## config.mk

```make
export PLATFORM = asap7
export DESIGN_NAME = serial_negate_scheduler
export DESIGN_NICKNAME = d
export VERILOG_FILES = /design/src/rtl/serial_negate_scheduler.sv
export SDC_FILE = /design/constraint.sdc
export NUM_CORES = 1
export LEC_CHECK = 0
export ABC_AREA = 1
export BUFFER_PORTS_ARGS = -buffer_cell BUFx2_ASAP7_75t_R
export CORE_UTILIZATION = 59
export CORNER = TC
export DETAILED_ROUTE_END_ITERATION = 6
export PLACE_DENSITY = 0.86
export SKIP_CTS_REPAIR_TIMING = 1
export SYNTH_ARGS = -nofsm -noshare
export SYNTH_HDL_FRONTEND = slang
export SYNTH_SLANG_ARGS = --single-unit
```

## constraint.sdc

```tcl
# times in ps, capacitances in fF
create_clock -name clk -period 519 [get_ports clk]
set_input_delay 103.8 -clock clk [delete_from_list [all_inputs] [get_ports clk]]
set_output_delay 103.8 -clock clk [all_outputs]
set_load 5 [all_outputs]
```

## src/rtl/serial_negate_scheduler.sv

```systemverilog
// -----------------------------------------------------------------------------
// serial_negate_scheduler
//
// Shares one bit-serial two's-complement negator between two word-level
// requesters. A round-robin arbiter picks a requester in IDLE and latches its
// word. The core is then cleared for one cycle. The word is streamed LSB-first
// into the core, and the core's Mealy output is reassembled into a parallel
// result that is held until the consumer takes it.
//
// The serial core is reset by (areset | core_clr) at the integration level.
//
// Ports
//   clk, areset            clock (rising edge), async active-high reset
//   req0_valid/data/ready  requester 0 word handshake (ready is combinational)
//   req1_valid/data/ready  requester 1 word handshake (ready is combinational)
//   core_clr               registered one-cycle clear pulse to the serial core
//   core_x                 registered serial operand bit, LSB first
//   core_z                 serial result bit from the core, same cycle as core_x
//   res_valid/data/id      result handshake: (-operand) mod 2^WIDTH and owner
//   res_ready              consumer accepts the result when valid & ready
// -----------------------------------------------------------------------------
module serial_negate_scheduler #(
  parameter int WIDTH = 8
) (
  input  logic             clk,
  input  logic             areset,
  input  logic             req0_valid,
  input  logic [WIDTH-1:0] req0_data,
  output logic             req0_ready,
  input  logic             req1_valid,
  input  logic [WIDTH-1:0] req1_data,
  output logic             req1_ready,
  output logic             core_clr,
  output logic             core_x,
  input  logic             core_z,
  output logic             res_valid,
  output logic [WIDTH-1:0] res_data,
  output logic             res_id,
  input  logic             res_ready
);

  localparam int CW = $clog2(WIDTH);

  typedef enum logic [1:0] {
    ST_IDLE  = 2'd0,
    ST_CLEAR = 2'd1,
    ST_SHIFT = 2'd2,
    ST_DONE  = 2'd3
  } state_t;

  state_t           state_q, state_d;
  logic [WIDTH-1:0] shreg_q, shreg_d;
  logic [WIDTH-1:0] res_data_q, res_data_d;
  logic [CW-1:0]    cnt_q, cnt_d;
  logic             core_clr_q, core_clr_d;
  logic             core_x_q, core_x_d;
  logic             res_valid_q, res_valid_d;
  logic             res_id_q, res_id_d;
  logic             last_grant_q, last_grant_d;

  logic             grant_valid;
  logic             grant_id;

  // Round-robin choice: a lone requester wins; on contention the one that
  // was not granted last wins.
  always_comb begin
    grant_valid = 1'b0;
    grant_id    = 1'b0;
    if (req0_valid && req1_valid) begin
      grant_valid = 1'b1;
      grant_id    = ~last_grant_q;
    end else if (req0_valid) begin
      grant_valid = 1'b1;
      grant_id    = 1'b0;
    end else if (req1_valid) begin
      grant_valid = 1'b1;
      grant_id    = 1'b1;
    end else begin
      grant_valid = 1'b0;
      grant_id    = 1'b0;
    end
  end

  assign req0_ready = (state_q == ST_IDLE) && grant_valid && !grant_id;
  assign req1_ready = (state_q == ST_IDLE) && grant_valid && grant_id;

  // Next-state and datapath: everything holds unless a state says otherwise;
  // core_clr and core_x fall back to 0 outside the states that drive them.
  always_comb begin
    state_d      = state_q;
    shreg_d      = shreg_q;
    res_data_d   = res_data_q;
    cnt_d        = cnt_q;
    core_clr_d   = 1'b0;
    core_x_d     = 1'b0;
    res_valid_d  = res_valid_q;
    res_id_d     = res_id_q;
    last_grant_d = last_grant_q;
    case (state_q)
      ST_IDLE: begin
        if (grant_valid) begin
          shreg_d      = grant_id ? req1_data : req0_data;
          res_id_d     = grant_id;
          last_grant_d = grant_id;
          core_clr_d   = 1'b1;
          state_d      = ST_CLEAR;
        end else begin
          state_d = ST_IDLE;
        end
      end
      ST_CLEAR: begin
        // The core sits in reset this cycle, so bit 0 lands on a clean state.
        core_x_d = shreg_q[0];
        shreg_d  = {1'b0, shreg_q[WIDTH-1:1]};
        cnt_d    = '0;
        state_d  = ST_SHIFT;
      end
      ST_SHIFT: begin
        // Result bits enter at the MSB so the first (LSB) bit ends at bit 0.
        res_data_d = {core_z, res_data_q[WIDTH-1:1]};
        cnt_d      = cnt_q + {{(CW-1){1'b0}}, 1'b1};
        if (cnt_q == CW'(WIDTH - 1)) begin
          res_valid_d = 1'b1;
          core_x_d    = 1'b0;
          state_d     = ST_DONE;
        end else begin
          core_x_d = shreg_q[0];
          shreg_d  = {1'b0, shreg_q[WIDTH-1:1]};
          state_d  = ST_SHIFT;
        end
      end
      ST_DONE: begin
        if (res_ready) begin
          res_valid_d = 1'b0;
          state_d     = ST_IDLE;
        end else begin
          state_d = ST_DONE;
        end
      end
      default: begin
        state_d     = ST_IDLE;
        res_valid_d = 1'b0;
      end
    endcase
  end

  // State and datapath registers; areset aborts any word in flight.
  always_ff @(posedge clk or posedge areset) begin
    if (areset) begin
      state_q      <= ST_IDLE;
      shreg_q      <= '0;
      res_data_q   <= '0;
      cnt_q        <= '0;
      core_clr_q   <= 1'b0;
      core_x_q     <= 1'b0;
      res_valid_q  <= 1'b0;
      res_id_q     <= 1'b0;
      last_grant_q <= 1'b1;
    end else begin
      state_q      <= state_d;
      shreg_q      <= shreg_d;
      res_data_q   <= res_data_d;
      cnt_q        <= cnt_d;
      core_clr_q   <= core_clr_d;
      core_x_q     <= core_x_d;
      res_valid_q  <= res_valid_d;
      res_id_q     <= res_id_d;
      last_grant_q <= last_grant_d;
    end
  end

  assign core_clr  = core_clr_q;
  assign core_x    = core_x_q;
  assign res_valid = res_valid_q;
  assign res_data  = res_data_q;
  assign res_id    = res_id_q;

endmodule

```

## asap7_excerpts/config.mk

```make
# Excerpt of asap7/config.mk
# A value set with ?= is a default, which the design's own settings replace.
export DONT_USE_CELLS          = *x1p*_ASAP7* *xp*_ASAP7*
export DONT_USE_CELLS          += SDF* ICG*
export PLACE_DENSITY ?= 0.60
export MIN_ROUTING_LAYER       ?= M2
export MIN_CLK_ROUTING_LAYER   ?= M4
export MAX_ROUTING_LAYER       ?= M7
```

## asap7_excerpts/tech.lef

```lef
# Excerpt of asap7/lef/asap7_tech_1x_201209.lef
LAYER M2
  TYPE ROUTING ;
  DIRECTION HORIZONTAL ;
  WIDTH 0.018 ;
  PITCH 0.045 0.036 ;
END M2
LAYER M3
  TYPE ROUTING ;
  DIRECTION VERTICAL ;
  PITCH 0.036 ;
  WIDTH 0.018 ;
END M3
LAYER M4
  TYPE ROUTING ;
  DIRECTION HORIZONTAL ;
  PITCH 0.048 ;
  WIDTH 0.024 ;
END M4
LAYER M5
  TYPE ROUTING ;
  DIRECTION VERTICAL ;
  PITCH 0.048 ;
  WIDTH 0.024 ;
END M5
LAYER M6
  TYPE ROUTING ;
  DIRECTION HORIZONTAL ;
  PITCH 0.064 ;
  WIDTH 0.032 ;
END M6
LAYER M7
  TYPE ROUTING ;
  DIRECTION VERTICAL ;
  PITCH 0.064 ;
  WIDTH 0.032 ;
  TYPE ROUTING ;
  DIRECTION VERTICAL ;
END M7
# Excerpt of asap7/lef/asap7sc7p5t_28_R_1x_220121a.lef
SITE asap7sc7p5t
  CLASS CORE ;
  SIZE 0.054 BY 0.270 ;
END asap7sc7p5t
```

## asap7_excerpts/setRC.tcl

```tcl
# Excerpt of asap7/setRC.tcl
# Resistance in kohm and capacitance in fF, per um of wire. Final timing uses extracted values instead.
set_layer_rc -layer M2 -resistance 4.62311E-02 -capacitance 1.84542E-01
set_layer_rc -layer M3 -resistance 3.63251E-02 -capacitance 1.53955E-01
set_layer_rc -layer M4 -resistance 2.03083E-02 -capacitance 1.89434E-01
set_layer_rc -layer M5 -resistance 1.93005E-02 -capacitance 1.71593E-01
set_layer_rc -layer M6 -resistance 1.18619E-02 -capacitance 1.76146E-01
set_layer_rc -layer M7 -resistance 1.25311E-02 -capacitance 1.47030E-01
set_wire_rc -signal -resistance 3.23151E-02 -capacitance 1.73323E-01
set_wire_rc -clock -resistance 5.13971E-02 -capacitance 1.44549E-01
```

## asap7_excerpts/cells.lib

```liberty
/* Parts of the Liberty data used for synthesis and timing (excerpt, values as in the source). It
   holds, for a selection of cell families, the type with the most instances after synthesis of run
   1. Some cells of the worst setup path after synthesis of run 1 are included. Some of that path's
   arcs have their delay table, with only the index points near the path's slews and loads. Where
   several tables fit an arc's edges, the slowest sets its delay; tables that set no delay on this
   path are left out. Further tables are examples, with their first few index points only. Units and
   nominal conditions, the same in each file, are given once. Other cells, attributes and tables are
   omitted. */
/* asap7/lib/NLDM/asap7sc7p5t_AO_RVT_TT_nldm_211120.lib.gz */
library (asap7sc7p5t_AO_RVT_TT_nldm_211120) {
  delay_model : table_lookup;
  capacitive_load_unit (1,ff);
  leakage_power_unit : "1pW";
  time_unit : "1ps";
  voltage_unit : "1V";
  nom_temperature : 25;
  nom_voltage : 0.7;
  operating_conditions (PVT_0P7V_25C) {
    process : 1;
    temperature : 25;
    voltage : 0.7;
  }
  lu_table_template (delay_template_7x7_x1) {
    variable_1 : input_net_transition;
    variable_2 : total_output_net_capacitance;
  }
  cell (AOI21x1_ASAP7_75t_R) {
    area : 0.11664;
    leakage_power () {
      value : 126.959;
    }
    pin (Y) {
      direction : output;
      function : "(!A1 * !B) + (!A2 * !B)";
      timing () {
        related_pin : "B";
        timing_sense : negative_unate;
        timing_type : combinational;
        when : "(A1 * !A2)";
        cell_rise (delay_template_7x7_x1) {
          index_1 ("5, 10, 20, 40");
          index_2 ("2.88, 5.76");
          values ( \
            "18.8431, 30.0584", \
            "20.4118, 31.6265", \
            "23.5692, 34.8207", \
            "30.0869, 41.5055" \
          );
        }
      }
    }
    pin (A1) {
      direction : input;
      capacitance : 1.11252;
      rise_capacitance : 1.09883;
      fall_capacitance : 1.11252;
    }
    pin (A2) {
      direction : input;
      capacitance : 0.963289;
      rise_capacitance : 0.963289;
      fall_capacitance : 0.962465;
    }
    pin (B) {
      direction : input;
      capacitance : 1.13437;
      rise_capacitance : 1.13437;
      fall_capacitance : 1.1324;
    }
  }
}
/* asap7/lib/NLDM/asap7sc7p5t_INVBUF_RVT_TT_nldm_220122.lib.gz */
library (asap7sc7p5t_INVBUF_RVT_TT_nldm_211120) {
  lu_table_template (delay_template_7x7_x1) {
    variable_1 : input_net_transition;
    variable_2 : total_output_net_capacitance;
  }
  cell (BUFx2_ASAP7_75t_R) {
    area : 0.0729;
    pin (Y) {
      direction : output;
      function : "A";
      timing () {
        related_pin : "A";
        timing_sense : positive_unate;
        timing_type : combinational;
        cell_rise (delay_template_7x7_x1) {
          index_1 ("20, 40");
          index_2 ("5.76, 11.52");
          values ( \
            "31.5351, 43.0399", \
            "37.1229, 48.6769" \
          );
        }
      }
    }
    pin (A) {
      direction : input;
      capacitance : 0.534279;
      rise_capacitance : 0.534279;
      fall_capacitance : 0.53423;
    }
  }
  cell (INVx1_ASAP7_75t_R) {
    area : 0.04374;
    leakage_power () {
      value : 51.1588;
    }
    pin (Y) {
      direction : output;
      function : "!A";
      timing () {
        related_pin : "A";
        timing_sense : negative_unate;
        timing_type : combinational;
        cell_fall (delay_template_7x7_x1) {
          index_1 ("5, 10");
          index_2 ("0.72, 1.44, 2.88");
          values ( \
            "6.00518, 8.39622, 13.0781", \
            "7.71302, 10.1596, 14.8368" \
          );
        }
      }
    }
    pin (A) {
      direction : input;
      capacitance : 0.619928;
      rise_capacitance : 0.619928;
      fall_capacitance : 0.619647;
    }
  }
}
/* asap7/lib/NLDM/asap7sc7p5t_OA_RVT_TT_nldm_211120.lib.gz */
library (asap7sc7p5t_OA_RVT_TT_nldm_211120) {
  cell (OAI21x1_ASAP7_75t_R) {
    area : 0.11664;
    leakage_power () {
      value : 140.085;
    }
    pin (Y) {
      direction : output;
      function : "(!A1 * !A2) + (!B)";
    }
    pin (A1) {
      direction : input;
      capacitance : 1.1124;
      rise_capacitance : 1.1124;
      fall_capacitance : 1.09705;
    }
    pin (A2) {
      direction : input;
      capacitance : 0.952497;
      rise_capacitance : 0.952497;
      fall_capacitance : 0.952422;
    }
    pin (B) {
      direction : input;
      capacitance : 1.25069;
      rise_capacitance : 1.24855;
      fall_capacitance : 1.25069;
    }
  }
}
/* asap7/lib/NLDM/asap7sc7p5t_SEQ_RVT_TT_nldm_220123.lib */
library (asap7sc7p5t_SEQ_RVT_TT_nldm_220123) {
  power_lut_template (passive_power_template_7x1) {
    variable_1 : input_transition_time;
  }
  cell (DFFASRHQNx1_ASAP7_75t_R) {
    area : 0.37908;
    leakage_power () {
      value : 288.555;
    }
    pin (QN) {
      direction : output;
      function : "IQN";
    }
    pin (CLK) {
      direction : input;
      capacitance : 0.462899;
      rise_capacitance : 0.462899;
      fall_capacitance : 0.461096;
      internal_power () {
        when : "(!D * !RESETN * !SETN * !QN)";
        rise_power (passive_power_template_7x1) {
          index_1 ("5, 10, 20");
          values ( \
            "0.267014, 0.264108, 0.259228" \
          );
        }
      }
    }
    pin (D) {
      direction : input;
      capacitance : 0.561679;
      rise_capacitance : 0.561679;
      fall_capacitance : 0.558755;
    }
    pin (RESETN) {
      direction : input;
      capacitance : 0.73979;
      rise_capacitance : 0.73979;
      fall_capacitance : 0.737324;
    }
    pin (SETN) {
      direction : input;
      capacitance : 1.07945;
      rise_capacitance : 1.07724;
      fall_capacitance : 1.07945;
    }
    ff (IQN,IQNN) {
      clear : "!SETN";
      clocked_on : "CLK";
      next_state : "!D";
      preset : "!RESETN";
    }
  }
}
/* asap7/lib/NLDM/asap7sc7p5t_SIMPLE_RVT_TT_nldm_211120.lib.gz */
library (asap7sc7p5t_SIMPLE_RVT_TT_nldm_211120) {
  lu_table_template (delay_template_7x7_x1) {
    variable_1 : input_net_transition;
    variable_2 : total_output_net_capacitance;
  }
  cell (AND2x2_ASAP7_75t_R) {
    area : 0.08748;
    pin (Y) {
      direction : output;
      function : "(A * B)";
      timing () {
        related_pin : "A";
        timing_sense : positive_unate;
        timing_type : combinational;
        cell_rise (delay_template_7x7_x1) {
          index_1 ("40, 80, 160");
          index_2 ("2.88, 5.76, 11.52");
          values ( \
            "30.6699, 37.0588, 48.8393", \
            "36.3332, 42.7729, 54.6231", \
            "43.8073, 50.371, 62.3047" \
          );
        }
      }
    }
    pin (A) {
      direction : input;
      capacitance : 0.483326;
      rise_capacitance : 0.483326;
      fall_capacitance : 0.470103;
    }
    pin (B) {
      direction : input;
      capacitance : 0.526322;
      rise_capacitance : 0.526025;
      fall_capacitance : 0.526322;
    }
  }
  cell (NOR2x1_ASAP7_75t_R) {
    area : 0.08748;
    leakage_power () {
      value : 82.0628;
    }
    pin (Y) {
      direction : output;
      function : "(!A * !B)";
    }
    pin (A) {
      direction : input;
      capacitance : 1.00136;
      rise_capacitance : 0.963743;
      fall_capacitance : 1.00136;
    }
    pin (B) {
      direction : input;
      capacitance : 1.01718;
      rise_capacitance : 1.01718;
      fall_capacitance : 1.01471;
    }
  }
}
```

* Word-level counts from Yosys, hierarchy flattened
Index checks and enable logic that the tools add are counted.
** Operators by class
- Eq/ne operators :: 8
- Bitwise gates (word level) :: 1
- Reductions and logical operators :: 12
- Mux-type cells :: 21
- $add $sub $neg :: 1
** Operator list (count)
- $mux W8 :: 3
- $pmux W8 S3 :: 1
- $mux W1 :: 12
- $ne A2 B2 Y1 const B :: 4
- $pmux W2 S4 :: 1
- $pmux W3 S2 :: 1
- $reduce_and A3 Y1 :: 2
- $eq A2 B2 Y1 const B :: 2
- $logic_and A1 B1 Y1 :: 4
- $pmux W1 S2 :: 2
- $reduce_bool A2 Y1 :: 2
- $add A3 B1 Y3 const B :: 1
- $eq A3 B3 Y1 const B :: 1
- $reduce_bool A3 Y1 :: 1
- $eq A2 B1 Y1 const B :: 1
- $logic_not A2 Y1 :: 1
- $mux W2 :: 1
- $reduce_and A2 Y1 :: 1
- $logic_not A1 Y1 :: 1
- $not A1 Y1 :: 1
** Word-level totals
- Bits of input ports :: 22
- Bits in registers :: 26

* Depth between registers and ports, before layout
Gate-level depths: netlist of run 1.
- Depth after elaboration :: 6
- Mapped depth :: 7
- Depth with buffers taken out :: 5

* Worst setup path before layout of run 1
No wires, ideal clock.
- Path kind :: input -> output
- Start point :: input port req1_valid
- End point :: output port req1_ready
- Arrival :: 213.9 ps
- Cell stages on the path :: 4
- Slack :: 201.3 ps
- Cells stage by stage :: INVx1 > AOI21x1 > BUFx2 > AND2x2
** Between the ends
- Longest elaborated chain between the ends :: 5
- Elaborated cells on any way between the ends :: 8
- Classes of those cells :: 5 x mux; 3 x reduce/logical
** RTL lines
- start, declared :: RTL line 30 : input logic req1_valid,
- $mux W1 :: RTL line 75 : end else if (req1_valid) begin
- $mux W1 :: RTL line 72 : end else if (req0_valid) begin
- $mux W1 :: RTL line 69 : if (req0_valid && req1_valid) begin
- $logic_and A1 B1 Y1 :: RTL line 85 : assign req1_ready = (state_q == ST_IDLE) && grant_valid && grant_id;
- $logic_and A1 B1 Y1 (*) :: RTL line 85
- end, declared :: RTL line 32 : output logic req1_ready,
Mark *: on every way between the ends. The rest lies on a longest branch, timed or not.

* Final worst setup path of run 1
- Start point :: register state_q[1]
- End point :: output port req0_ready
** Between the ends
- Longest elaborated chain between the ends :: 3
** RTL lines
- start, declared :: RTL line 51 : state_t state_q, state_d;
- start signal, assigned :: RTL line 160 : state_q <= state_d;
- $logic_not A2 Y1 :: RTL line 84 : assign req0_ready = (state_q == ST_IDLE) && grant_valid && !grant_id;
- $logic_and A1 B1 Y1 (2 in series) :: RTL line 84
- end, declared :: RTL line 29 : output logic req0_ready,
No other way between the ends.

* Cells and area after synthesis of run 1, for the excerpt's cell types
** Instances and area
- INVx1 :: count 35, area of all instances 1.531 um^2
- DFFASRHQNx1 :: count 26, area of all instances 9.856 um^2
- NOR2x1 :: count 19, area of all instances 1.662 um^2
- AOI21x1 :: count 17, area of all instances 1.983 um^2
- OAI21x1 :: count 11, area of all instances 1.283 um^2
- AND2x2 :: count 2, area of all instances 0.175 um^2
- BUFx2 :: count 2, area of all instances 0.146 um^2
- types not in the excerpt (18) :: count 51, area of all instances 5.511 um^2
- total :: count 163, area of all instances 22.147 um^2

* Cell delays on the worst setup path before layout of run 1
No wires, ideal clock.
** Launch
- Path kind :: input -> output
- Arrival at the input port :: 103.8 ps
** Arcs
- INVx1 :: timing arc A -> Y, transitions rise -> fall, slew at the input 0.0 ps, fanout 2, output load 1.70 fF, arc delay 7.5 ps
- AOI21x1 :: timing arc B -> Y, transitions fall -> rise, slew at the input 12.5 ps, fanout 7, output load 3.66 fF, arc delay 24.2 ps
- BUFx2 :: timing arc A -> Y, transitions rise -> rise, slew at the input 38.8 ps, fanout 10, output load 8.74 fF, arc delay 42.7 ps
- AND2x2 :: timing arc A -> Y, transitions rise -> rise, slew at the input 42.1 ps, fanout 1, output load 5.00 fF, arc delay 35.7 ps
** At the end point
- Arrival :: 213.9 ps
- Required time :: 415.2 ps
- Slack :: 201.3 ps

==> results.json, run 1 <==
{
  "run_status": "completed",
  "fin_crit_sh": 0.7411,
  "min_delay_path_depth": 1,
  "crit_chain": "INVx2, AO21x1, NOR2x1, NAND2x1, INVx1, BUFx2",
  "fp.dieH_um": 8.126,
  "powerDensity_mw_per_mm2": 14030,
  "worstPathRequired_ps": 415,
  "grt-ovfl-total": 0,
  "first_global_vias": 1502,
  "cp_slowest_cell": "DFFASRHQNx1",
  "clk-insertion-delay-late_ps": 51,
  "drive_gt1_frac": 0.2613,
  "cts_sinks": 26,
  "avgRoutedWirePerCell_um": 1.417,
  "cap_violations": 0,
  "power_w": 0.0003782,
  "die_x_um": 8.126,
  "clock.fmax_mhz": 2600,
  "ys_ff_latch": 26,
  "drtIter0Drc": 33,
  "core_um2": 35.93,
  "r2r_cells": 5,
  "first_pass_iters": 2,
  "worst-path-stages": 6,
  "crit_family": "flip-flops",
  "dr_wl_m3_um": 200,
  "tritoncts": "done",
  "worstPathArrival_ps": 281,
  "peakVddDrop_mv": 4.791,
  "hp-start": "res_valid",
  "area_growth_pct": 21.66,
  "wirelength_um": 377,
  "placed_cells": 262,
  "fill_cells": 187,
  "via_count": 1533,
  "crit-reg2reg-launch": "state_q[0]",
  "fin_nets": 245,
  "hold_ws_ps": 56.25,
  "start_util": 0.6165,
  "ys_types": 25,
  "rrSetupSlack_ps": 195,
  "cp_num_buf_inv": 3,
  "root_buffer": "BUFx2",
  "final_util": 0.7500,
  "fin_cells": 266,
  "grt_setup_unrepaired": "no",
  "path_clk_slew_ps": 45,
  "clock_skew_ps": 5.547,
  "clockBufferDepth": 2,
  "critical_path_class": "reg2out",
  "whs_endpoint": "res_valid",
  "yosysWarningCount": 1,
  "synth.cell_area_um2": 22.15,
  "drv_slew": 0,
  "crit_path_end_kind": "primary output",
  "wl_m2_um": 132,
  "hp-class": "reg2reg",
  "grt_pass1_wl_um": 625,
  "synth_cells": 163,
  "grt_usage": 0.07184,
  "cp_max_fo": 5,
  "r2r-end": "shreg_q[2]",
  "timing.slew.headroom": 0.3009,
  "avgSynthCellArea_um2": 0.1359,
  "numCtsBuffers": 3,
  "start_kind": "flop",
  "wl_m4_um": 27,
  "cts_max_level": 1,
  "yosysSeqAreaShare": 0.4450,
  "tightest_slew_ps": 223.7,
  "dieArea_um2": 66.03,
  "slowest_delay_ps": 92,
  "num_antenna_cells": 0,
  "leakage_nw": 16.26,
  "final-setup-viol-count": 0,
  "drc": 0,
  "ant_nets": 0,
  "rows": 22,
  "hold_violations": 0,
  "ioPinCount": 36,
  "grt_max_degree": 27,
  "timing.final.crit_period_ps": 384.6,
  "viasPerCell": 5.763,
  "gp_congestion": 0.5106,
  "dpl.hpwl_um": 299.1,
  "finalSetupTns_ps": 0,
  "port_buffers": 35
}
==> worst max path at each step <==
stage / startpoint / endpoint
after global routing: state_q[1] / req0_ready
after CTS: state_q[1] / req0_ready
after global placement: req1_valid / req1_ready
after floorplan: req1_valid / req1_ready
final: state_q[1] / req0_ready
after detailed placement: req1_valid / req1_ready
==> layout make-up <==
cell class	instances	area [µm²]	area share
Clock buffer	4	0.3937	0.01461
Tap cell	44	1.283	0.04762
Sequential cell	26	9.856	0.3658
Multi-Input combinational cell	93	9.958	0.3696
Tie cell	26	1.137	0.04221
Timing Repair Buffer	36	2.639	0.09794
Inverter	37	1.677	0.06223
==> sequential cells by signal, summed over array words and instances (netlist names) <==
name,count
res_valid,1
cnt_q,3
res_id,1
state_q,2
res_data,8
last_grant_q,1
core_x,1
core_clr,1
shreg_q,8
==> synthesized netlist by cell type <==
cell type,instances,area share
INVx1,35,0.069
DFFASRHQNx1,26,0.45
NOR2x1,19,0.075
AOI21x1,17,0.090
AO21x1,11,0.043
OAI21x1,11,0.058
NAND3x1,8,0.058
OR2x2,7,0.028
NAND2x1,5,0.020
OA21x2,3,0.014
AND2x2,2,0.0079
AND3x1,2,0.0079
BUFx2,2,0.0066
BUFx3,2,0.0079
BUFx6f,2,0.013
OR3x1,2,0.0079
AND2x4,1,0.0066
AOI22x1,1,0.0066
INVx2,1,0.0026
INVx4,1,0.0039
NOR2x2,1,0.0066
OAI22x1,1,0.0066
TIEHIx1,1,0.0020
XNOR2x2,1,0.0072
XOR2x2,1,0.0072
==> where the power goes <==
group | switching [W] | total [W] | leakage, nW | internal [W]
combinational | 0.000144 | 0.000227 | 11.5 | 0.0000827
clock | 0.0000177 | 0.0000302 | 0.443 | 0.0000125
sequential | 0.0000248 | 0.000121 | 4.30 | 0.0000964
total | 0.000187 | 0.000378 | 16.3 | 0.000192
==> metrics by stage <==
step | setup WS, ps | cell area, µm²
global route | 125.7 | 26.94
CTS | 135.4 | 26.94
floorplan | 201.3 | 23.24
global placement | 157.7 | 26.55
finish | 134.4 | 26.94
detailed placement | 151.4 | 26.55
==> logic make-up (layout without fill, tap and decap cells) <==
kind of cell,Yosys count,in the layout,synth area share
buffers and inverters,43,77,0.1034
xor gates and xnor gates,2,2,0.01448
other,1,26,0.001975
AOI/OAI and AO/OA,44,44,0.2179
and+or+nand+nor,47,47,0.2172
DFF,26,26,0.4450
==> placed cells by master, fill, tap and decap left out, types with 2 or more instances in the layout <==
cell and n:
AND2x2 2, AND3x1 2, AO21x1 11, AOI21x1 17, BUFx2 38, DFFASRHQNx1 26, INVx1 35, NAND2x1 5
NAND3x1 8, NOR2x1 19, OA21x2 3, OAI21x1 11, OR2x2 7, OR3x1 2, TIEHIx1 26
==> routing by layer <==
| layer | global-route usage | share of wire |
|---|---|---|
| M2 | 0.1434 | 0.35 |
| M3 | 0.1559 | 0.53 |
| M4 | 0.02372 | 0.072 |
| M5 | 0.02621 | 0.042 |
| M6 | 0 | 0 |
| M7 | 0 | 0 |
Power figures use the tool's default switching activity.
==> inputs of run 2 (changes only) <==
- CORE_UTILIZATION: 59 -> 55
- PLACE_DENSITY: 0.86 -> 0.81
- clock period: 519 -> 381 ps (I/O delays scaled with it)
==> run 2 against run 1 <==
Setup slack worse by 110 ps. Non-clock buffer count grew 1. Utilization is 6.2 points lower. Sequential share of layout area down 0.059 points. Largest cell class unchanged. Largest power group unchanged.
==> results.json, run 2 (same netlist as run 1, synthesis figures left out) <==
{
  "fill_cells": 199,
  "clk-insertion-delay-late_ps": 52,
  "final_cell_mix": "BUFx2, INVx1, DFFASRHQNx1, TIEHIx1, NOR2x1",
  "cts_sinks": 26,
  "port_buffers": 35,
  "final-setup-viol-count": 0,
  "ant_nets": 0,
  "multi_input_area_um2": 9.958,
  "clock.fmax_mhz": 2772,
  "rows": 23,
  "dieArea_um2": 69.64,
  "viasPerCell": 5.543,
  "final_util": 0.6878,
  "finalSetupTns_ps": 0,
  "drc": 0,
  "peakVddDrop_mv": 6.668,
  "num_antenna_cells": 0,
  "gp_congestion": 0.5126,
  "start_util": 0.5645,
  "via_count": 1491,
  "hold_violations": 0,
  "timing.final.crit_period_ps": 360.7,
  "layout_commonest_cell": "BUFx2",
  "tritoncts": "done",
  "wirelength_um": 369,
  "root_buffer": "BUFx2",
  "worstPathArrival_ps": 285,
  "core_um2": 39.23,
  "grt_setup_unrepaired": "no",
  "run_status": "completed",
  "ff_latch_area_um2": 9.856,
  "placed_cells": 265,
  "tightest_slew_ps": 221.0,
  "cts_max_level": 1,
  "path_clk_slew_ps": 47,
  "dpl.hpwl_um": 296.6,
  "fin_nets": 246,
  "start_kind": "flop",
  "grt-ovfl-total": 0,
  "avgRoutedWirePerCell_um": 1.372,
  "fin_crit_sh": 0.9468,
  "leakage_nw": 16.21,
  "drive_gt1_frac": 0.2646,
  "grt_usage": 0.07213,
  "cp_max_fo": 5,
  "area_growth_pct": 21.86,
  "clock_skew_ps": 6.517,
  "timing.slew.headroom": 0.3094,
  "critical_path_class": "reg2out",
  "clockBufferDepth": 2,
  "grt_pass1_wl_um": 634,
  "worstPathRequired_ps": 305,
  "powerDensity_mw_per_mm2": 18820,
  "first_pass_iters": 2,
  "ioPinCount": 36,
  "drtIter0Drc": 9,
  "grt_max_degree": 27,
  "die_x_um": 8.345,
  "cap_violations": 0,
  "crit_path_end_kind": "primary output",
  "numCtsBuffers": 3,
  "hp-class": "in2reg",
  "drv_slew": 0,
  "fp.dieH_um": 8.345,
  "fin_cells": 269,
  "first_global_vias": 1440
}
==> run 2: cell types whose count changed in the layout (fill, tap and decap cells not counted) <==
cell | before | now
BUFx8 | 1 | 0
INVx3 | 0 | 1
BUFx3 | 1 | 2
==> run 2: final cells by class <==
cell class | count | share of cell area
Clock inverter | 1 | 0.002701
Inverter | 37 | 0.06213
Sequential cell | 26 | 0.3652
Clock buffer | 3 | 0.008104
Tap cell | 46 | 0.04970
Multi-Input combinational cell | 93 | 0.3690
Tie cell | 26 | 0.04214
Timing Repair Buffer | 37 | 0.1010
==> run 2: metrics by stage <==
step | hold WS (ps) | total power (W) | area, µm² | worst slack, ps
CTS | 27.58 | 0.0005112 | 26.99 | 18.43
global placement | 57.17 | 0.0004709 | 26.70 | 72.72
global route | 26.14 | 0.0005293 | 26.99 | 8.473
finish | 28.35 | 0.0005080 | 26.99 | 20.28
floorplan | 55.24 | 0.0004417 | 23.24 | 118.5
detailed placement | 59.27 | 0.0004785 | 26.70 | 61.38
==> run 2: where the power goes <==
| part | leakage [nW] | internal, W | switching, W |
|---|---|---|---|
| sequential | 4.30 | 0.000131 | 0.0000338 |
| clock | 0.281 | 0.00000934 | 0.0000249 |
| combinational | 11.6 | 0.000113 | 0.000195 |
==> run 2: critical path: stages, from the launching register on <==
cell and delay [ps]:
DFFASRHQNx1 94, INVx2 25, AO21x1 25, NOR2x1 23, NAND2x1 24, INVx1 11
BUFx2 28
==> run 2: path summary, 6_finish.rpt <==
path	start	end	slack (ps)	cells past startpoint
max in group asynchronous	areset	last_grant_q	226	2
worst max-delay path	state_q[1]	req0_ready	20	6
min in group asynchronous	areset	res_data[7]	72	2
worst max register to register	state_q[0]	shreg_q[4]	60	5
worst min register to register	res_valid	res_valid	57	1
worst min-delay path	res_ready	state_q[1]	28	2
==> run 2: per-layer routing <==
| layer | track usage | vias to the layer above | routed length [µm] |
|---|---|---|---|
| M3 | 0.1519 | 73 | 185 |
| M4 | 0.02238 | 27 | 25 |
| M5 | 0.03240 | 0 | 21 |
| M6 | 0 | 0 | 0 |
| M1 | - | 596 | - |
| M7 | 0 | - | 0 |
| M2 | 0.1463 | 795 | 136 |
==> inputs of run 3 (changes only) <==
- ABC_AREA: 1 -> unset
- CORE_UTILIZATION: 55 -> 35
- PLACE_DENSITY: 0.81 -> unset
==> run 3 against run 2 <==
Critical path depth is 2 lower. First-iteration DRC count increased to 4.9 times the previous value. Design area up 4.1%. Combinational power about the same. Register-to-register slack better by 49 ps. Fmax is 5.9% higher. Wire length up 14%. Total power hardly changed. Global-route usage fell by 1.8 points. Sequential cell count is the same. Final cell count rose by 2.6%.
==> results.json, run 3 <==
{
  "via_count": 1527,
  "fin_nets": 241,
  "rows": 29,
  "start_kind": "flop",
  "final-setup-viol-count": 0,
  "ant_nets": 0,
  "fp.dieH_um": 10.16,
  "synth.cell_area_um2": 23.30,
  "clock_skew_ps": 6.310,
  "worstPathRequired_ps": 305,
  "ioPinCount": 36,
  "cap_violations": 0,
  "powerDensity_mw_per_mm2": 18090,
  "yosysSeqAreaShare": 0.4230,
  "layout_commonest_cell": "BUFx2",
  "synth_cells": 160,
  "leakage_nw": 17.20,
  "drv_slew": 0,
  "cts_sinks": 26,
  "path_clk_slew_ps": 49,
  "run_status": "completed",
  "port_buffers": 35,
  "fill_cells": 360,
  "fin_crit_sh": 0.8942,
  "final_cell_mix": "BUFx2, INVx1, DFFASRHQNx1, TIEHIx1, OR3x1",
  "crit_path_end_kind": "primary output",
  "peakVddDrop_mv": 3.037,
  "tritoncts": "done",
  "cts_max_level": 1,
  "grt_usage": 0.05425,
  "grt_max_degree": 16,
  "synth_ff_type": "DFFASRHQNx1",
  "wirelength_um": 422,
  "multi_input_area_um2": 10.73,
  "cp_slowest_cell": "DFFASRHQNx1",
  "viasPerCell": 5.533,
  "core_um2": 63.42,
  "area_growth_pct": 20.52,
  "synth_common_cells": "INVx1, DFFASRHQNx1, OR3x1",
  "crit_chain": "OA211x2, INVx1, NOR2x1, BUFx2",
  "root_buffer": "BUFx2",
  "timing.slew.headroom": 0.5069,
  "dieArea_um2": 103.2,
  "hold_violations": 0,
  "tightest_slew_ps": 157.8,
  "start_util": 0.3674,
  "yosysWarningCount": 1,
  "synthArstFlopShare": 1.000,
  "grt-ovfl-total": 0,
  "ys_ff_latch": 26,
  "avgRoutedWirePerCell_um": 1.529,
  "drc": 0,
  "grt_setup_unrepaired": "no",
  "power_w": 0.0005081,
  "dpl.hpwl_um": 317,
  "num_antenna_cells": 0,
  "synth_area_leaders": "DFFASRHQNx1, OA221x2, OR3x1",
  "first_pass_iters": 4,
  "grt_pass1_wl_um": 714,
  "timing.final.crit_period_ps": 340.7,
  "drtIter0Drc": 44,
  "worstPathArrival_ps": 264,
  "first_global_vias": 1561,
  "clock.fmax_mhz": 2935,
  "yosys.cell_count.top_type": "INVx1",
  "drive_gt1_frac": 0.3670,
  "slowest_delay_ps": 91,
  "cp_max_fo": 5,
  "critical_path_class": "reg2out",
  "yosysTopAreaCellShare": 0.4230,
  "die_x_um": 10.16,
  "clk-insertion-delay-late_ps": 53,
  "finalSetupTns_ps": 0,
  "avgSynthCellArea_um2": 0.1456,
  "ff_latch_area_um2": 9.856,
  "numCtsBuffers": 3,
  "hp-class": "in2async",
  "ys_types": 29,
  "yosysTopAreaCell": "DFFASRHQNx1",
  "gp_congestion": 0.5540,
  "clockBufferDepth": 2
}
==> run 3: path summary, 6_finish.rpt <==
path                       cells after the start        from  slack [ps]          end
hold reg to reg                                1   res_valid          58    res_valid
min in group clk                               3   res_ready          45   state_q[0]
setup reg to reg                               4  state_q[0]         108   shreg_q[2]
setup / recovery                               4  state_q[1]          40   req0_ready
max in group asynchronous                      3      areset         253   shreg_q[3]
hold / removal                                 2      areset          44  res_data[1]
==> run 3: stage by stage <==
stage	std cells	hold WS, ps	util	cell area, µm²	worst slack, ps
2_1_floorplan	185	56.30	-	24.39	123.8
3_3_place_gp	272	59.56	0.4382	27.79	87.12
3_5_place_dp	272	59.31	0.4382	27.79	86.59
4_1_cts	276	42.58	0.4428	28.08	36.87
5_1_grt	276	41.71	0.4428	28.08	27.92
6_report	276	44.48	0.4428	28.08	40.31
==> run 3: critical path, delay by kind of cell, from the launching register on <==
| kind | cells | cell delay [ps] |
|---|---|---|
| AO/OA/AOI/OAI | 1 | 59 |
| buffers and inverters | 2 | 49 |
| flip-flops | 1 | 91 |
| AND/OR/NAND/NOR | 1 | 12 |
==> run 3: cells by family (layout without fill, tap and decap cells) <==
group	Yosys count	in the layout	share of synthesized area
AO/OA/AOI/OAI	41	41	0.2641
buffers and inverters	44	77	0.1145
flip-flops	26	26	0.4230
AND/OR/NAND/NOR	46	46	0.1821
other	1	26	0.001877
XOR/XNOR	2	2	0.01439
==> run 3: where the power goes <==
group	switching, W	internal [W]	total, W	leakage (nW)
clock	0.0000260	0.00000937	0.0000354	0.281
combinational	0.000171	0.000141	0.000312	12.3
sequential	0.0000246	0.000136	0.000161	4.66
==> run 3: area by class of cell <==
cell class / instances / area share
Tap cell: 58 / 0.06023
Inverter: 35 / 0.05556
Timing Repair Buffer: 38 / 0.1002
Clock inverter: 1 / 0.002596
Clock buffer: 3 / 0.007788
Sequential cell: 26 / 0.3510
Tie cell: 26 / 0.04050
Multi-Input combinational cell: 89 / 0.3821
==> run 3: layer usage <==
layer	share of wire	wire length [µm]	vias to the layer above	track usage
M7	0	0	-	0
M6	0	0	0	0
M5	0.033	14	0	0.01469
M4	0.076	32	14	0.02417
M3	0.45	192	54	0.1028
M2	0.43	183	844	0.1243
M1	-	-	615	-
